$ cat src/rtl/chan_base_dispatch.sv
// chan_base_dispatch
//   Captures the eight per-channel base addresses that arrive on the shared BRAM
//   read bus, strobed by the header reader's one-hot done vector delayed RD_LAT
//   cycles. On start it issues XFER_CNT address commands per channel over a
//   valid/ready handshake.
//
//   Optional feature: define CHAN_MASK_EN to add the chan_mask[7:0] input
//   (1 = channel enabled). The mask is sampled at start. Disabled channels are
//   skipped without an idle cycle. An all-zero mask goes straight to DONE.
//
//   state    | meaning
//   ---------+-----------------------------------------------------------
//   CAPTURE  | waiting for all eight bases to be captured; start ignored
//   ARMED    | all bases held; waiting for start
//   ISSUE    | command in flight (cmd_valid high), walking chan/beat
//   DONE     | one-cycle done pulse, then back to ARMED
module chan_base_dispatch #(
   parameter int          RD_LAT   = 2,
   parameter int          XFER_CNT = 4,
   parameter logic [31:0] STRIDE   = 32'h0000_0040
) (
   input  logic        clk,
   input  logic        rst_n,
   input  logic [7:0]  trans_done_onehot,
   input  logic [31:0] ram_rd_data,
   input  logic        start,
`ifdef CHAN_MASK_EN
   input  logic [7:0]  chan_mask,
`endif
   output logic        cmd_valid,
   input  logic        cmd_ready,
   output logic [31:0] cmd_addr,
   output logic [2:0]  cmd_chan,
   output logic [7:0]  base_valid,
   output logic        all_bases_valid,
   output logic        busy,
   output logic        done
);

   localparam int BW = (XFER_CNT > 1) ? $clog2(XFER_CNT) : 1;
   localparam logic [BW-1:0] BEAT_LAST = BW'(XFER_CNT - 1);

   typedef enum logic [1:0] {
      S_CAPTURE = 2'd0,
      S_ARMED   = 2'd1,
      S_ISSUE   = 2'd2,
      S_DONE    = 2'd3
   } state_t;

   state_t          state, state_next;
   logic [7:0]      dly [RD_LAT];
   logic [7:0]      strobe;
   logic [31:0]     base [8];
   logic [BW-1:0]   beat_left;
   logic [7:0]      start_mask;
   logic [7:0]      run_mask;
   logic [3:0]      first_hit;
   logic [3:0]      next_hit;
   logic            hs;
   logic            load_first;
   logic            load_next;
   logic            step_beat;
   logic            drop_valid;

   // Lowest set bit of m at or above index from; result is {found, index}.
   function automatic logic [3:0] find_from(input logic [7:0] m, input logic [3:0] from);
      logic [3:0] r;
      r = 4'b0000;
      for (int i = 7; i >= 0; i--) begin
         if (m[i] && (i >= int'(from))) begin
            r = {1'b1, 3'(i)};
         end
      end
      return r;
   endfunction

`ifdef CHAN_MASK_EN
   logic [7:0] mask_q;

   // Hold the enable mask seen at start for the whole dispatch run.
   always_ff @(posedge clk or negedge rst_n) begin
      if (!rst_n) begin
         mask_q <= 8'h00;
      end else if ((state == S_ARMED) && start) begin
         mask_q <= chan_mask;
      end
   end

   assign start_mask = chan_mask;
   assign run_mask   = mask_q;
`else
   assign start_mask = 8'hFF;
   assign run_mask   = 8'hFF;
`endif

   assign strobe          = dly[RD_LAT-1];
   assign all_bases_valid = &base_valid;
   assign hs              = cmd_valid && cmd_ready;
   assign first_hit       = find_from(start_mask, 4'd0);
   assign next_hit        = find_from(run_mask, {1'b0, cmd_chan} + 4'd1);

   // Align the one-hot strobes with the BRAM data they select.
   always_ff @(posedge clk or negedge rst_n) begin
      if (!rst_n) begin
         for (int k = 0; k < RD_LAT; k++) begin
            dly[k] <= 8'h00;
         end
      end else begin
         dly[0] <= trans_done_onehot;
         for (int k = 1; k < RD_LAT; k++) begin
            dly[k] <= dly[k-1];
         end
      end
   end

   // First strobe per slot wins; later strobes (bit 7 held high) are ignored.
   always_ff @(posedge clk or negedge rst_n) begin
      if (!rst_n) begin
         base_valid <= 8'h00;
         for (int i = 0; i < 8; i++) begin
            base[i] <= 32'h0;
         end
      end else begin
         for (int i = 0; i < 8; i++) begin
            if (strobe[i] && !base_valid[i]) begin
               base[i]       <= ram_rd_data;
               base_valid[i] <= 1'b1;
            end
         end
      end
   end

   // State register.
   always_ff @(posedge clk or negedge rst_n) begin
      if (!rst_n) begin
         state <= S_CAPTURE;
      end else begin
         state <= state_next;
      end
   end

   // Next-state and datapath control decode.
   always_comb begin
      state_next = state;
      load_first = 1'b0;
      load_next  = 1'b0;
      step_beat  = 1'b0;
      drop_valid = 1'b0;
      case (state)
         S_CAPTURE: begin
            if (all_bases_valid) begin
               state_next = S_ARMED;
            end
         end
         S_ARMED: begin
            if (start) begin
               if (first_hit[3]) begin
                  state_next = S_ISSUE;
                  load_first = 1'b1;
               end else begin
                  state_next = S_DONE;
               end
            end
         end
         S_ISSUE: begin
            if (hs) begin
               if (beat_left != '0) begin
                  step_beat = 1'b1;
               end else if (next_hit[3]) begin
                  load_next = 1'b1;
               end else begin
                  drop_valid = 1'b1;
                  state_next = S_DONE;
               end
            end
         end
         S_DONE: begin
            state_next = S_ARMED;
         end
         default: begin
            state_next = S_CAPTURE;
         end
      endcase
   end

   // Command registers: address advances by STRIDE per beat, beats count down to zero.
   always_ff @(posedge clk or negedge rst_n) begin
      if (!rst_n) begin
         cmd_valid <= 1'b0;
         cmd_addr  <= 32'h0;
         cmd_chan  <= 3'd0;
         beat_left <= '0;
         busy      <= 1'b0;
         done      <= 1'b0;
      end else begin
         if (load_first) begin
            cmd_valid <= 1'b1;
            cmd_chan  <= first_hit[2:0];
            cmd_addr  <= base[first_hit[2:0]];
            beat_left <= BEAT_LAST;
         end else if (load_next) begin
            cmd_chan  <= next_hit[2:0];
            cmd_addr  <= base[next_hit[2:0]];
            beat_left <= BEAT_LAST;
         end else if (step_beat) begin
            cmd_addr  <= cmd_addr + STRIDE;
            beat_left <= beat_left - 1'b1;
         end else if (drop_valid) begin
            cmd_valid <= 1'b0;
         end
         busy <= (state_next == S_ISSUE);
         done <= (state_next == S_DONE);
      end
   end

endmodule

$ cat config.mk
export PLATFORM = asap7
export DESIGN_NAME = chan_base_dispatch
export DESIGN_NICKNAME = d
export VERILOG_FILES = /design/src/rtl/chan_base_dispatch.sv
export SDC_FILE = /design/constraint.sdc
export NUM_CORES = 1
export LEC_CHECK = 0
export BUFFER_PORTS_ARGS = -buffer_cell BUFx4_ASAP7_75t_R
export CAP_MARGIN = 20
export CORE_ASPECT_RATIO = 1.2
export CORE_UTILIZATION = 60
export CORNER = BC
export DETAILED_ROUTE_END_ITERATION = 8
export HOLD_SLACK_MARGIN = 2.0
export PLACE_DENSITY_LB_ADDON = 0.3
export SYNTH_ARGS = -nofsm -noshare
export SYNTH_HDL_FRONTEND = slang
export SYNTH_SLANG_ARGS = --single-unit
$ cat constraint.sdc
# times in ps, capacitances in fF
create_clock -name clk -period 630 [get_ports clk]
set_input_delay 126 -clock clk [delete_from_list [all_inputs] [get_ports clk]]
set_output_delay 126 -clock clk [all_outputs]
set_load 5 [all_outputs]
Word level (Yosys, flattened, before mapping)
Cells that the tools add are included.
Storage, ports and cells
  bits of input ports: 44
  word-level logic and storage cells: 111
  flip-flop bits (word level): 322
  output and inout port bits: 47
Cells by class
  bitwise gates (word level): 1
  reduce and logical (&&, ||, !) cells: 24
  mux-type cells: 42
  add/subtract/negate cells: 3
  $lt $le $gt $ge: 9
  equality and inequality tests: 7
Operator list (count)
  $mux W32: 5
  $bmux W32 S3: 1
  $add A32 B7 Y32 const B: 1
  $mux W4: 8
  $mux W1: 17
  $ge A3 B4 Y1 const A: 4
  $mux W2: 8
  $logic_and A1 B1 Y1: 9
  $eq A2 B2 Y1 const B: 4
  $ge A1 B4 Y1 const A: 2
  $ge A2 B4 Y1 const A: 2
  $logic_not A1 Y1: 8
  $pmux W2 S4: 1
  $reduce_and A8 Y1: 1
  $mux W3: 2
  $reduce_bool A2 Y1: 3
  $add A3 B1 Y4 const B: 1
  $ge A4 B4 Y1 const B: 1
  $ne A2 B2 Y1 const B: 2
  $not A3 Y4: 1
  $reduce_and A3 Y1: 1
  $reduce_bool A3 Y1: 1
  $eq A2 B1 Y1 const B: 1
  $logic_not A2 Y1: 1
  $sub A2 B1 Y2 const B: 1

Logic depth before layout (Yosys ltp)
Gate-level depths: netlist (run 1).
  word-level depth: 18
  gate-level depth with buffers: 9
  mapped depth without buffers: 6

Least setup slack after synthesis (run 1)
No wires, ideal clock.
  kind: input-to-reg
  start: in cmd_ready
  end: reg cmd_addr[14]
  data arrival time: 271.2 ps
  library setup time: 14.7 ps
  stages on the path: 6
  setup slack: 344.1 ps
  path buffers: 1
  data required time: 615.3 ps
  path through: AND5x1 AND2x2 BUFx2 AO32x1 AO21x1 OA21x2
On the way
  longest elaborated chain between the ends: 5
  elaborated cells between the ends (all ways): 8
  those cells by class: mux: 6; reduce/logical: 2
RTL lines
  from (decl): RTL line 31  | input logic cmd_ready,
  $logic_and A1 B1 Y1 *: RTL line 98  | assign hs = cmd_valid && cmd_ready;
  $mux W1: RTL line 166  | if (hs) begin
  $mux W1: RTL line 149  | case (state)
  $mux W32: RTL line 201  | end else if (load_next) begin
  $mux W32: RTL line 196  | if (load_first) begin
  to (signal assigned): RTL line 199  | cmd_addr <= base[first_hit[2:0]];
  to (signal assigned): RTL line 203  | cmd_addr <= base[next_hit[2:0]];
  to (signal assigned): RTL line 206  | cmd_addr <= cmd_addr + STRIDE;
  to (decl): RTL line 32  | output logic [31:0] cmd_addr,
Mark *: on every way between the ends. The rest lies on a longest branch, timed or not.
A chain may end at the register's enable or synchronous reset.

Worst setup path in the final report (run 1)
  start: reg cmd_chan[0]
  end: out cmd_chan[0]
RTL lines
  from (decl): RTL line 33  | output logic [2:0] cmd_chan,
  from (signal assigned): RTL line 198  | cmd_chan <= first_hit[2:0];
  from (signal assigned): RTL line 202  | cmd_chan <= next_hit[2:0];
No word-level cell between the ends.

==> results of run 1 <==
[where the power goes]
part | leakage [nW] | switching (mW) | total [mW] | internal (mW)
sequential | 36.6 | 0.108 | 0.863 | 0.755
combinational | 84.8 | 0.299 | 0.602 | 0.302
clock | 6.58 | 0.267 | 0.554 | 0.287
total | 128 | 0.674 | 2.02 | 1.34
[area by class of cell]
| type | instances | area (sq um) | share of cell area [%] |
|---|---|---|---|
| flip-flops and latches | 322 | 122 | 45.7 |
| multi-input cells | 1054 | 101 | 37.7 |
| tie cells | 322 | 14.1 | 5.28 |
| repair buffers | 109 | 11.4 | 4.25 |
| inverters | 171 | 7.48 | 2.80 |
| clock buffers | 24 | 6.33 | 2.37 |
| well taps | 160 | 4.67 | 1.75 |
| clock inverters | 4 | 0.408 | 0.153 |
[worst max-delay path: stages, from the launching register on]
cell         delay, ps
DFFASRHQNx1         99
INVx1               78
BUFx3               40
BUFx4               29
[cells by family after synthesis]
logic type | Yosys count | share of synthesized area, %
simple gates | 549 | 20.5
compound gates | 499 | 21.1
flops | 322 | 51.3
buf+inv | 283 | 6.64
xor+xnor | 6 | 0.404
other cells | 1 | 0.0184
[flip-flops by register name, summed over array words and instances, names as in the netlist, 2 cells and up]
name / cells
base: 256
base_valid: 8
beat_left: 2
cmd_addr: 32
cmd_chan: 3
dly: 8
state: 2
strobe: 8
[final timing paths]
check / slack [ps] / to / depth (start not counted) / start
worst max-delay path: 180 / cmd_chan[0] / 3 / cmd_chan[0]$_DFFE_PN0P_
max in group asynchronous: 421 / base[68]$_DFFE_PN0P_ / 2 / rst_n
min in group asynchronous: 59 / base[120]$_DFFE_PN0P_ / 1 / rst_n
worst max register to register: 266 / cmd_addr[17]$_DFFE_PN0P_ / 7 / cmd_chan[0]$_DFFE_PN0P_
worst min-delay path: 28 / strobe[6]$_DFF_PN0_ / 1 / dly[14]$_DFF_PN0_
worst min register to register: 28 / strobe[6]$_DFF_PN0_ / 1 / dly[14]$_DFF_PN0_
[metal layers]
layer	track usage [%]	vias to the layer above
M1	-	5887
M7	0	-
M6	0	0
M4	2.20	88
M5	1.62	2
M2	30.7	9124
M3	26.5	1313
[layout by cell type (no fill, tap or decap), types with 2 or more instances in the layout]
| cell | n |
|---|---|
| TIEHIx1 | 322 |
| OR3x4 | 5 |
| NOR2x2 | 8 |
| AND5x1 | 2 |
| OR2x4 | 4 |
| OA22x2 | 3 |
| OR3x2 | 2 |
| DFFASRHQNx1 | 322 |
| AOI21x1 | 3 |
| NAND2x1 | 138 |
| OR4x2 | 6 |
| AO21x1 | 293 |
| BUFx3 | 14 |
| OAI21x1 | 12 |
| OR3x1 | 73 |
| OA21x2 | 28 |
| BUFx8 | 3 |
| OAI22x1 | 2 |
| OR5x1 | 2 |
| AND2x2 | 17 |
| AO22x1 | 2 |
| OR2x2 | 6 |
| NOR2x1 | 257 |
| BUFx12 | 5 |
| BUFx2 | 2 |
| AOI211x1 | 4 |
| XNOR2x2 | 6 |
| OA211x2 | 120 |
| INVx1 | 171 |
| AO221x1 | 10 |
| AND4x1 | 2 |
| AO32x1 | 17 |
| BUFx16f | 15 |
| BUFx6f | 5 |
| OR4x1 | 4 |
| AND3x1 | 22 |
| BUFx4 | 89 |
[stage by stage]
step	util [%]	cell area, sq um	hold slack [ps]	power, mW
final	68.1	267	28.1	2.02
after global routing	68.1	267	30.7	2.07
after CTS	68.0	267	30.7	2.02
after detailed placement	66.3	260	31.4	1.47
after global placement	66.3	260	30.9	1.46
after floorplan	-	252	30.8	1.33
==> flow_metrics.py, run 1 <==
metrics = {
    "timing": {
        "setup_viol": 0,
        "rsz0062_at_grt": "false",
        "period_minus_slack_ps": 450,
        "skew_ps": 9.71,
        "slew_violations": 8,
        "setup_ws_ps": 180,
        "tightest_slew_ps": 321,
        "min_period_over_period_pct": 71.4,
        "fmax_ghz": 2.22,
        "relSlewSlack_pct": -0.344,
        "finalSetupTns_ps": 0,
        "finalHoldViolCount": 0,
    },
    "logic_synthesis": {
        "async_reset_ff_share_pct": 100,
        "ys_types": 38,
        "yosys-top-cells-area": "DFFASRHQNx1, AO21x1, NOR2x1, OA211x2, NAND2x1",
        "synth_top_cells_by_count": "DFFASRHQNx1, AO21x1, NOR2x1",
        "seq_area_frac_synth_pct": 51.3,
        "avgSynthCellArea_sq_um": 0.143,
        "yosys.area.top_type_share_pct": 51.3,
        "syn_area_sq_um": 238,
        "dominantRegCellSynth": "DFFASRHQNx1",
        "ys_ff_latch": 322,
        "synthCells": 1660,
        "synth_warnings": 1,
        "yosysTopAreaCell": "DFFASRHQNx1",
        "yosys.cell_count.top_type": "DFFASRHQNx1",
    },
    "flow_run": {
        "cap_violations": 0,
    },
    "setup_path": {
        "worstSetupPathType": "flop to primary output",
        "cp.required_ps": 504,
        "start_kind": "flop",
        "arrival_ps": 324,
        "crit_path_max_fanout": 24,
        "end_kind": "primary output",
    },
    "grt": {
        "grt_overflow_total": 0,
        "track_usage_pct": 12.4,
        "grt_pass1_wl_um": 7840,
        "grt_pass1_vias": 14800,
        "grt_max_degree": 107,
    },
    "clock_network": {
        "ctsHoldBuffers": 0,
        "h-tree-depth": 1,
        "clk_pin_slew_ps": 19,
        "cts_tree": "built",
        "clock_latency_ps": 70,
        "numCtsBuffers": 17,
        "clock-sinks": 322,
        "ctsResizeCount": 0,
        "cts_max_path_buffers": 3,
        "cts_setup_buffers": 0,
        "cts_root_buffer": "BUFx8",
    },
    "pwr": {
        "leakage_nw": 128,
        "peakVddDrop_uv": 3640,
        "powerDensity_mw_per_mm2": 7560,
    },
    "placement": {
        "detailedPlace.worstSlack_ps": 258,
        "place.gp.congestion": 0.559,
        "hpwl_um": 3130,
        "dp_cells": 2137,
        "port_buffers": 90,
    },
    "die": {
        "initial_core_util_pct": 60.7,
        "core_sq_um": 392,
        "fp-row-count": 80,
        "dieArea_sq_um": 481,
        "dieHeight_um": 23.8,
        "ios": 91,
        "fp.dieW_um": 20.2,
    },
    "routing": {
        "highest_layer": "M6",
        "wl_per_cell_um": 2.29,
        "drt_wl_total_um": 4970,
        "m3_length_um": 2530,
        "vias": 16400,
        "vias_per_cell": 7.58,
        "wl_m2_um": 1640,
        "dr.pass1.iters": 4,
        "ant_nets": 0,
        "drt_iter0_drc": 615,
        "post-route-drc-count": 0,
        "dr_wl_m4_um": 710,
    },
    "hold_path": {
        "min_path_type": "flop to flop",
    },
    "cells_and_area": {
        "n_antenna_cell": 0,
        "fin_cells": 2166,
        "drive_gt1_share_pct": 17.2,
        "final_nets": 2041,
        "syn_to_final_growth_pct": 12.2,
        "num-fill-cells": 2004,
    },
    "run_status": {
        "violations": "slew limit",
        "status": "finished with violations",
    },
}
(Power assumes the default switching activity.)
==> run 2: changes to the inputs <==
==> constraint.sdc (replaced) <==
# times in ps, capacitances in fF
create_clock -name clk -period 450 [get_ports clk]
set_input_delay 90 -clock clk [delete_from_list [all_inputs] [get_ports clk]]
set_output_delay 90 -clock clk [all_outputs]
set_load 5 [all_outputs]
==> flow_metrics.py, run 2 (synthesis results as in run 1) <==
metrics = {
    "clock_network": {
        "clock_latency_ps": 67,
        "clk_pin_slew_ps": 18,
        "cts_setup_buffers": 0,
        "numCtsBuffers": 17,
        "h-tree-depth": 1,
        "cts_max_path_buffers": 3,
        "cts_root_buffer": "BUFx8",
        "ctsResizeCount": 0,
        "cts_tree": "built",
        "clock-sinks": 322,
        "ctsHoldBuffers": 0,
    },
    "setup_path": {
        "rrSetupSlack_ps": 91,
        "r2r_cells": 8,
        "cp.required_ps": 499,
        "rr_endpoint": "cmd_addr[12]$_DFFE_PN0P_",
        "start_kind": "flop",
        "end_kind": "flop",
        "worstSetupPathType": "flop to flop",
        "crit_path_max_fanout": 76,
        "timing.rr.start": "cmd_chan[1]$_DFFE_PN0P_",
        "arrival_ps": 408,
    },
    "placement": {
        "dp_cells": 2140,
        "place.gp.congestion": 0.576,
        "port_buffers": 90,
        "detailedPlace.worstSlack_ps": 143,
        "hpwl_um": 3220,
        "placed_area_sq_um": 260,
    },
    "pwr": {
        "peakVddDrop_uv": 4150,
        "leakage_nw": 129,
        "powerDensity_mw_per_mm2": 10500,
    },
    "timing": {
        "min_period_over_period_pct": 79.7,
        "tightest_slew_ps": 228,
        "finalHoldViolCount": 0,
        "period_minus_slack_ps": 359,
        "fmax_ghz": 2.79,
        "skew_ps": 7.49,
        "setup_ws_ps": 91.1,
        "finalSetupTns_ps": 0,
        "setup_viol": 0,
        "slew_violations": 0,
        "rsz0062_at_grt": "false",
        "relSlewSlack_pct": 28.6,
    },
    "routing": {
        "vias_per_cell": 7.56,
        "drt_wl_total_um": 5090,
        "ant_nets": 0,
        "wl_per_cell_um": 2.34,
        "drt_iter0_drc": 449,
        "dr.pass1.iters": 4,
        "post-route-drc-count": 0,
        "vias": 16400,
    },
    "die": {
        "dieArea_sq_um": 481,
        "fp-row-count": 80,
        "fp.dieW_um": 20.2,
        "core_sq_um": 392,
        "dieHeight_um": 23.8,
        "ios": 91,
        "initial_core_util_pct": 60.7,
    },
    "run_status": {
        "status": "complete, no violations",
    },
    "cells_and_area": {
        "fin_cells": 2169,
        "syn_to_final_growth_pct": 12.4,
        "top_regs": "base (256), cmd_addr (32)",
        "drive_gt1_share_pct": 17.4,
        "final_cell_area_sq_um": 267,
        "regMostFlops": "base",
        "mostFrequentLayoutCells": "DFFASRHQNx1, TIEHIx1, AO21x1",
        "fin_util_pct": 68.3,
        "n_antenna_cell": 0,
        "largest_reg_flops": 256,
        "final_nets": 2045,
    },
    "grt": {
        "track_usage_pct": 12.6,
        "grt_pass1_vias": 15000,
        "grt_overflow_total": 0,
        "grt_pass1_wl_um": 7920,
        "grt_max_degree": 96,
    },
    "flow_run": {
        "cap_violations": 0,
    },
    "hold_path": {
        "min_path_type": "input port to async pin",
    },
}
[run 2: per-layer routing]
metal | vias to the layer above | track usage [%] | wire length (um)
M1 | 5894 | - | -
M2 | 9124 | 30.9 | 1700
M3 | 1308 | 27.1 | 2590
M4 | 64 | 2.13 | 711
M5 | 0 | 1.80 | 83
M6 | 0 | 0 | 0
M7 | - | 0 | 0
[run 2: metrics by stage]
stage / hold WS, ps / power, mW
after floorplan: 30.8 / 1.86
after global placement: 31.1 / 2.05
after detailed placement: 31.4 / 2.06
after CTS: 23.4 / 2.80
after global routing: 20.7 / 2.88
final: 19.9 / 2.81
[run 2: cell type report]
type | instances | area (sq um)
Fill cell | 2042 | 124
Sequential cell | 322 | 122
Multi-Input combinational cell | 1054 | 101
Tie cell | 322 | 14.1
Timing Repair Buffer | 113 | 12.2
Inverter | 171 | 7.48
Clock buffer | 22 | 6.07
Tap cell | 160 | 4.67
Clock inverter | 5 | 0.394
[run 2: worst max path at each step]
stage | depth (start not counted) | end | slack (ps) | from
6_report | 8 | cmd_addr[12]$_DFFE_PN0P_ | 91 | cmd_chan[1]$_DFFE_PN0P_
5_1_grt | 3 | cmd_chan[1] | 79 | cmd_chan[1]$_DFFE_PN0P_
4_1_cts | 3 | cmd_chan[1] | 82 | cmd_chan[1]$_DFFE_PN0P_
3_5_place_dp | 8 | cmd_addr[23]$_DFFE_PN0P_ | 143 | start
3_3_place_gp | 7 | cmd_addr[10]$_DFFE_PN0P_ | 125 | start
2_1_floorplan | 6 | cmd_addr[14]$_DFFE_PN0P_ | 200 | cmd_ready
[run 2: where the power goes]
| group | leakage (nW) | internal, mW | total (mW) | switching (mW) |
|---|---|---|---|---|
| Clock | 6.29 | 0.385 | 0.754 | 0.369 |
| Sequential | 36.6 | 1.06 | 1.21 | 0.153 |
| Combinational | 86.0 | 0.425 | 0.844 | 0.419 |
| Total | 129 | 1.87 | 2.81 | 0.940 |
[run 2: worst max-delay path: stages (launching register included)]
cell         delay, ps
DFFASRHQNx1         51
BUFx6f              25
BUFx3               68
NAND2x1             28
OA211x2             23
OR3x1               13
AO21x1              14
AND3x1              17
AO221x1             15
==> run 3: changes to the inputs <==
--- a/config.mk
+++ b/config.mk
@@ -8,7 +8,7 @@
 export BUFFER_PORTS_ARGS = -buffer_cell BUFx4_ASAP7_75t_R
 export CAP_MARGIN = 20
 export CORE_ASPECT_RATIO = 1.2
-export CORE_UTILIZATION = 60
+export CORE_UTILIZATION = 56
 export CORNER = BC
 export DETAILED_ROUTE_END_ITERATION = 8
 export HOLD_SLACK_MARGIN = 2.0
==> constraint.sdc (replaced) <==
# times in ps, capacitances in fF
create_clock -name clk -period 290 [get_ports clk]
set_input_delay 58 -clock clk [delete_from_list [all_inputs] [get_ports clk]]
set_output_delay 58 -clock clk [all_outputs]
set_load 5 [all_outputs]
==> flow_metrics.py, run 3 (synthesis results as in run 1) <==
metrics = {
    "run_status": {
        "status": "complete, no violations",
    },
    "die": {
        "ios": 91,
        "fp.dieW_um": 20.8,
        "fp-row-count": 83,
        "initial_core_util_pct": 56.5,
        "dieHeight_um": 24.6,
        "core_sq_um": 421,
        "dieArea_sq_um": 512,
    },
    "routing": {
        "wl_per_cell_um": 2.31,
        "ant_nets": 0,
        "vias": 16600,
        "post-route-drc-count": 0,
        "vias_per_cell": 7.46,
        "drt_wl_total_um": 5140,
        "dr.pass1.iters": 4,
        "drt_iter0_drc": 524,
    },
    "clock_network": {
        "clock-sinks": 322,
        "cts_max_path_buffers": 3,
        "numCtsBuffers": 17,
        "cts_root_buffer": "BUFx8",
        "clk_pin_slew_ps": 15,
        "clock_latency_ps": 68,
        "cts_tree": "built",
        "h-tree-depth": 1,
    },
    "cells_and_area": {
        "drive_gt1_share_pct": 19.7,
        "largest_reg_flops": 256,
        "num-fill-cells": 2162,
        "top_regs": "base (256), cmd_addr (32)",
        "mostFrequentLayoutCells": "DFFASRHQNx1, TIEHIx1, AO21x1",
        "seq_area_sq_um": 122,
        "syn_to_final_growth_pct": 14.4,
        "multiInputGateArea_sq_um": 101,
        "fin_cells": 2226,
        "n_antenna_cell": 0,
        "regMostFlops": "base",
        "final_nets": 2093,
    },
    "timing": {
        "finalHoldViolCount": 0,
        "setup_viol": 0,
        "min_period_over_period_pct": 96.5,
        "fmax_ghz": 3.57,
        "skew_ps": 6.81,
        "tightest_slew_ps": 197,
        "slew_violations": 0,
        "finalSetupTns_ps": 0,
        "period_minus_slack_ps": 280,
        "relSlewSlack_pct": 38.4,
        "rsz0062_at_grt": "false",
    },
    "pwr": {
        "peakVddDrop_uv": 8110,
        "powerDensity_mw_per_mm2": 16100,
        "leakage_nw": 134,
    },
    "setup_path": {
        "end_kind": "flop",
        "cp_slowest_cell": "OA211x2",
        "worstSetupPathType": "flop to flop",
        "crit_chain": "BUFx6f -> OA211x2 -> OR3x1 -> AO32x1 -> OA21x2 -> OA21x2",
        "cp.required_ps": 354,
        "arrival_ps": 344,
        "slowest_delay_ps": 54,
        "cpMostUsedCell": "OA21x2",
        "start_kind": "flop",
        "crit_path_max_fanout": 93,
    },
    "grt": {
        "grt_pass1_vias": 15100,
        "grt_max_degree": 94,
        "track_usage_pct": 12.1,
        "grt_pass1_wl_um": 8080,
        "grt_overflow_total": 0,
    },
    "placement": {
        "place.gp.congestion": 0.580,
        "port_buffers": 90,
        "dp_cells": 2176,
        "hpwl_um": 3400,
    },
    "hold_path": {
        "min_path_type": "input port to async pin",
    },
    "flow_run": {
        "cap_violations": 0,
    },
}
run 3: cell count changes in the layout (fill, tap and decap cells not counted), moves of 2 or more:
cell     previous run  this run
BUFx12              3         0
BUFx16f            16        14
BUFx2               0        18
BUFx3              13        35
BUFx6f              9        20
BUFx8               5         8
INVx1             171       166
INVx2               0         5
run 3: where the power goes:
part	total (mW)	switching (mW)	leakage (nW)	internal (mW)
clock	1.18	0.594	6.37	0.588
sequential	1.87	0.234	36.6	1.64
combinational	1.32	0.646	90.7	0.672
run 3: layer usage:
metal  share of wire [%]  routed length, um  GRT usage [%]
M6                     0                  0              0
M7                     0                  0              0
M4                    14                714           2.50
M5                   1.8                 91           1.74
M2                    34               1770           30.3
M3                    50               2570           24.8
run 3: through the flow:
step | worst slack (ps) | power [mW] | utilization, % | area (sq um) | hold slack [ps]
after floorplan | 48.5 | 2.89 | - | 252 | 30.8
after global placement | 49.6 | 3.19 | 62.7 | 264 | 31.2
after detailed placement | 46.3 | 3.21 | 62.7 | 264 | 31.3
after CTS | 0.216 | 4.37 | 64.6 | 272 | 2.53
after global routing | 0.732 | 4.50 | 64.7 | 272 | 4.53
final | 10.0 | 4.37 | 64.7 | 272 | 3.22
run 3: path summary, 6_finish.rpt:
check                                             start                        to  slack, ps  cells after the start
worst min-delay path                              rst_n          dly[8]$_DFF_PN0_          3                      2
worst min register to register        dly[15]$_DFF_PN0_       strobe[7]$_DFF_PN0_         31                      1
worst max register to register  cmd_chan[1]$_DFFE_PN0P_  cmd_addr[27]$_DFFE_PN0P_         10                      6
min in group clk                         ram_rd_data[5]     base[165]$_DFFE_PN0P_          9                      2
max in group asynchronous                         rst_n     base[230]$_DFFE_PN0P_        194                      3
worst max-delay path            cmd_chan[1]$_DFFE_PN0P_  cmd_addr[27]$_DFFE_PN0P_         10                      6
run 3: final cells by class:
type	count	share of cell area, %
flip-flops and latches	322	44.8
multi-input cells	1054	36.9
repair buffers	161	5.99
tie cells	322	5.17
inverters	171	2.77
clock buffers	23	2.19
well taps	166	1.78
clock inverters	7	0.332
run 3: timing repair:
| item | CTS | global route |
|---|---|---|
| hold buffers | 16 | 1 |
| hold endpoints to repair | 56 | 1 |
| resized for setup | 2 | 3 |
| setup buffers | 0 | 3 |
| endpoints found under the setup margin | 1 | 2 |
run 3: critical path: cells and delay by family, from the launching register on:
family	cells	cell delay [ps]
buffers and inverters	1	30
and+or+nand+nor	1	22
DFF	1	52
AOI/OAI and AO/OA	4	114
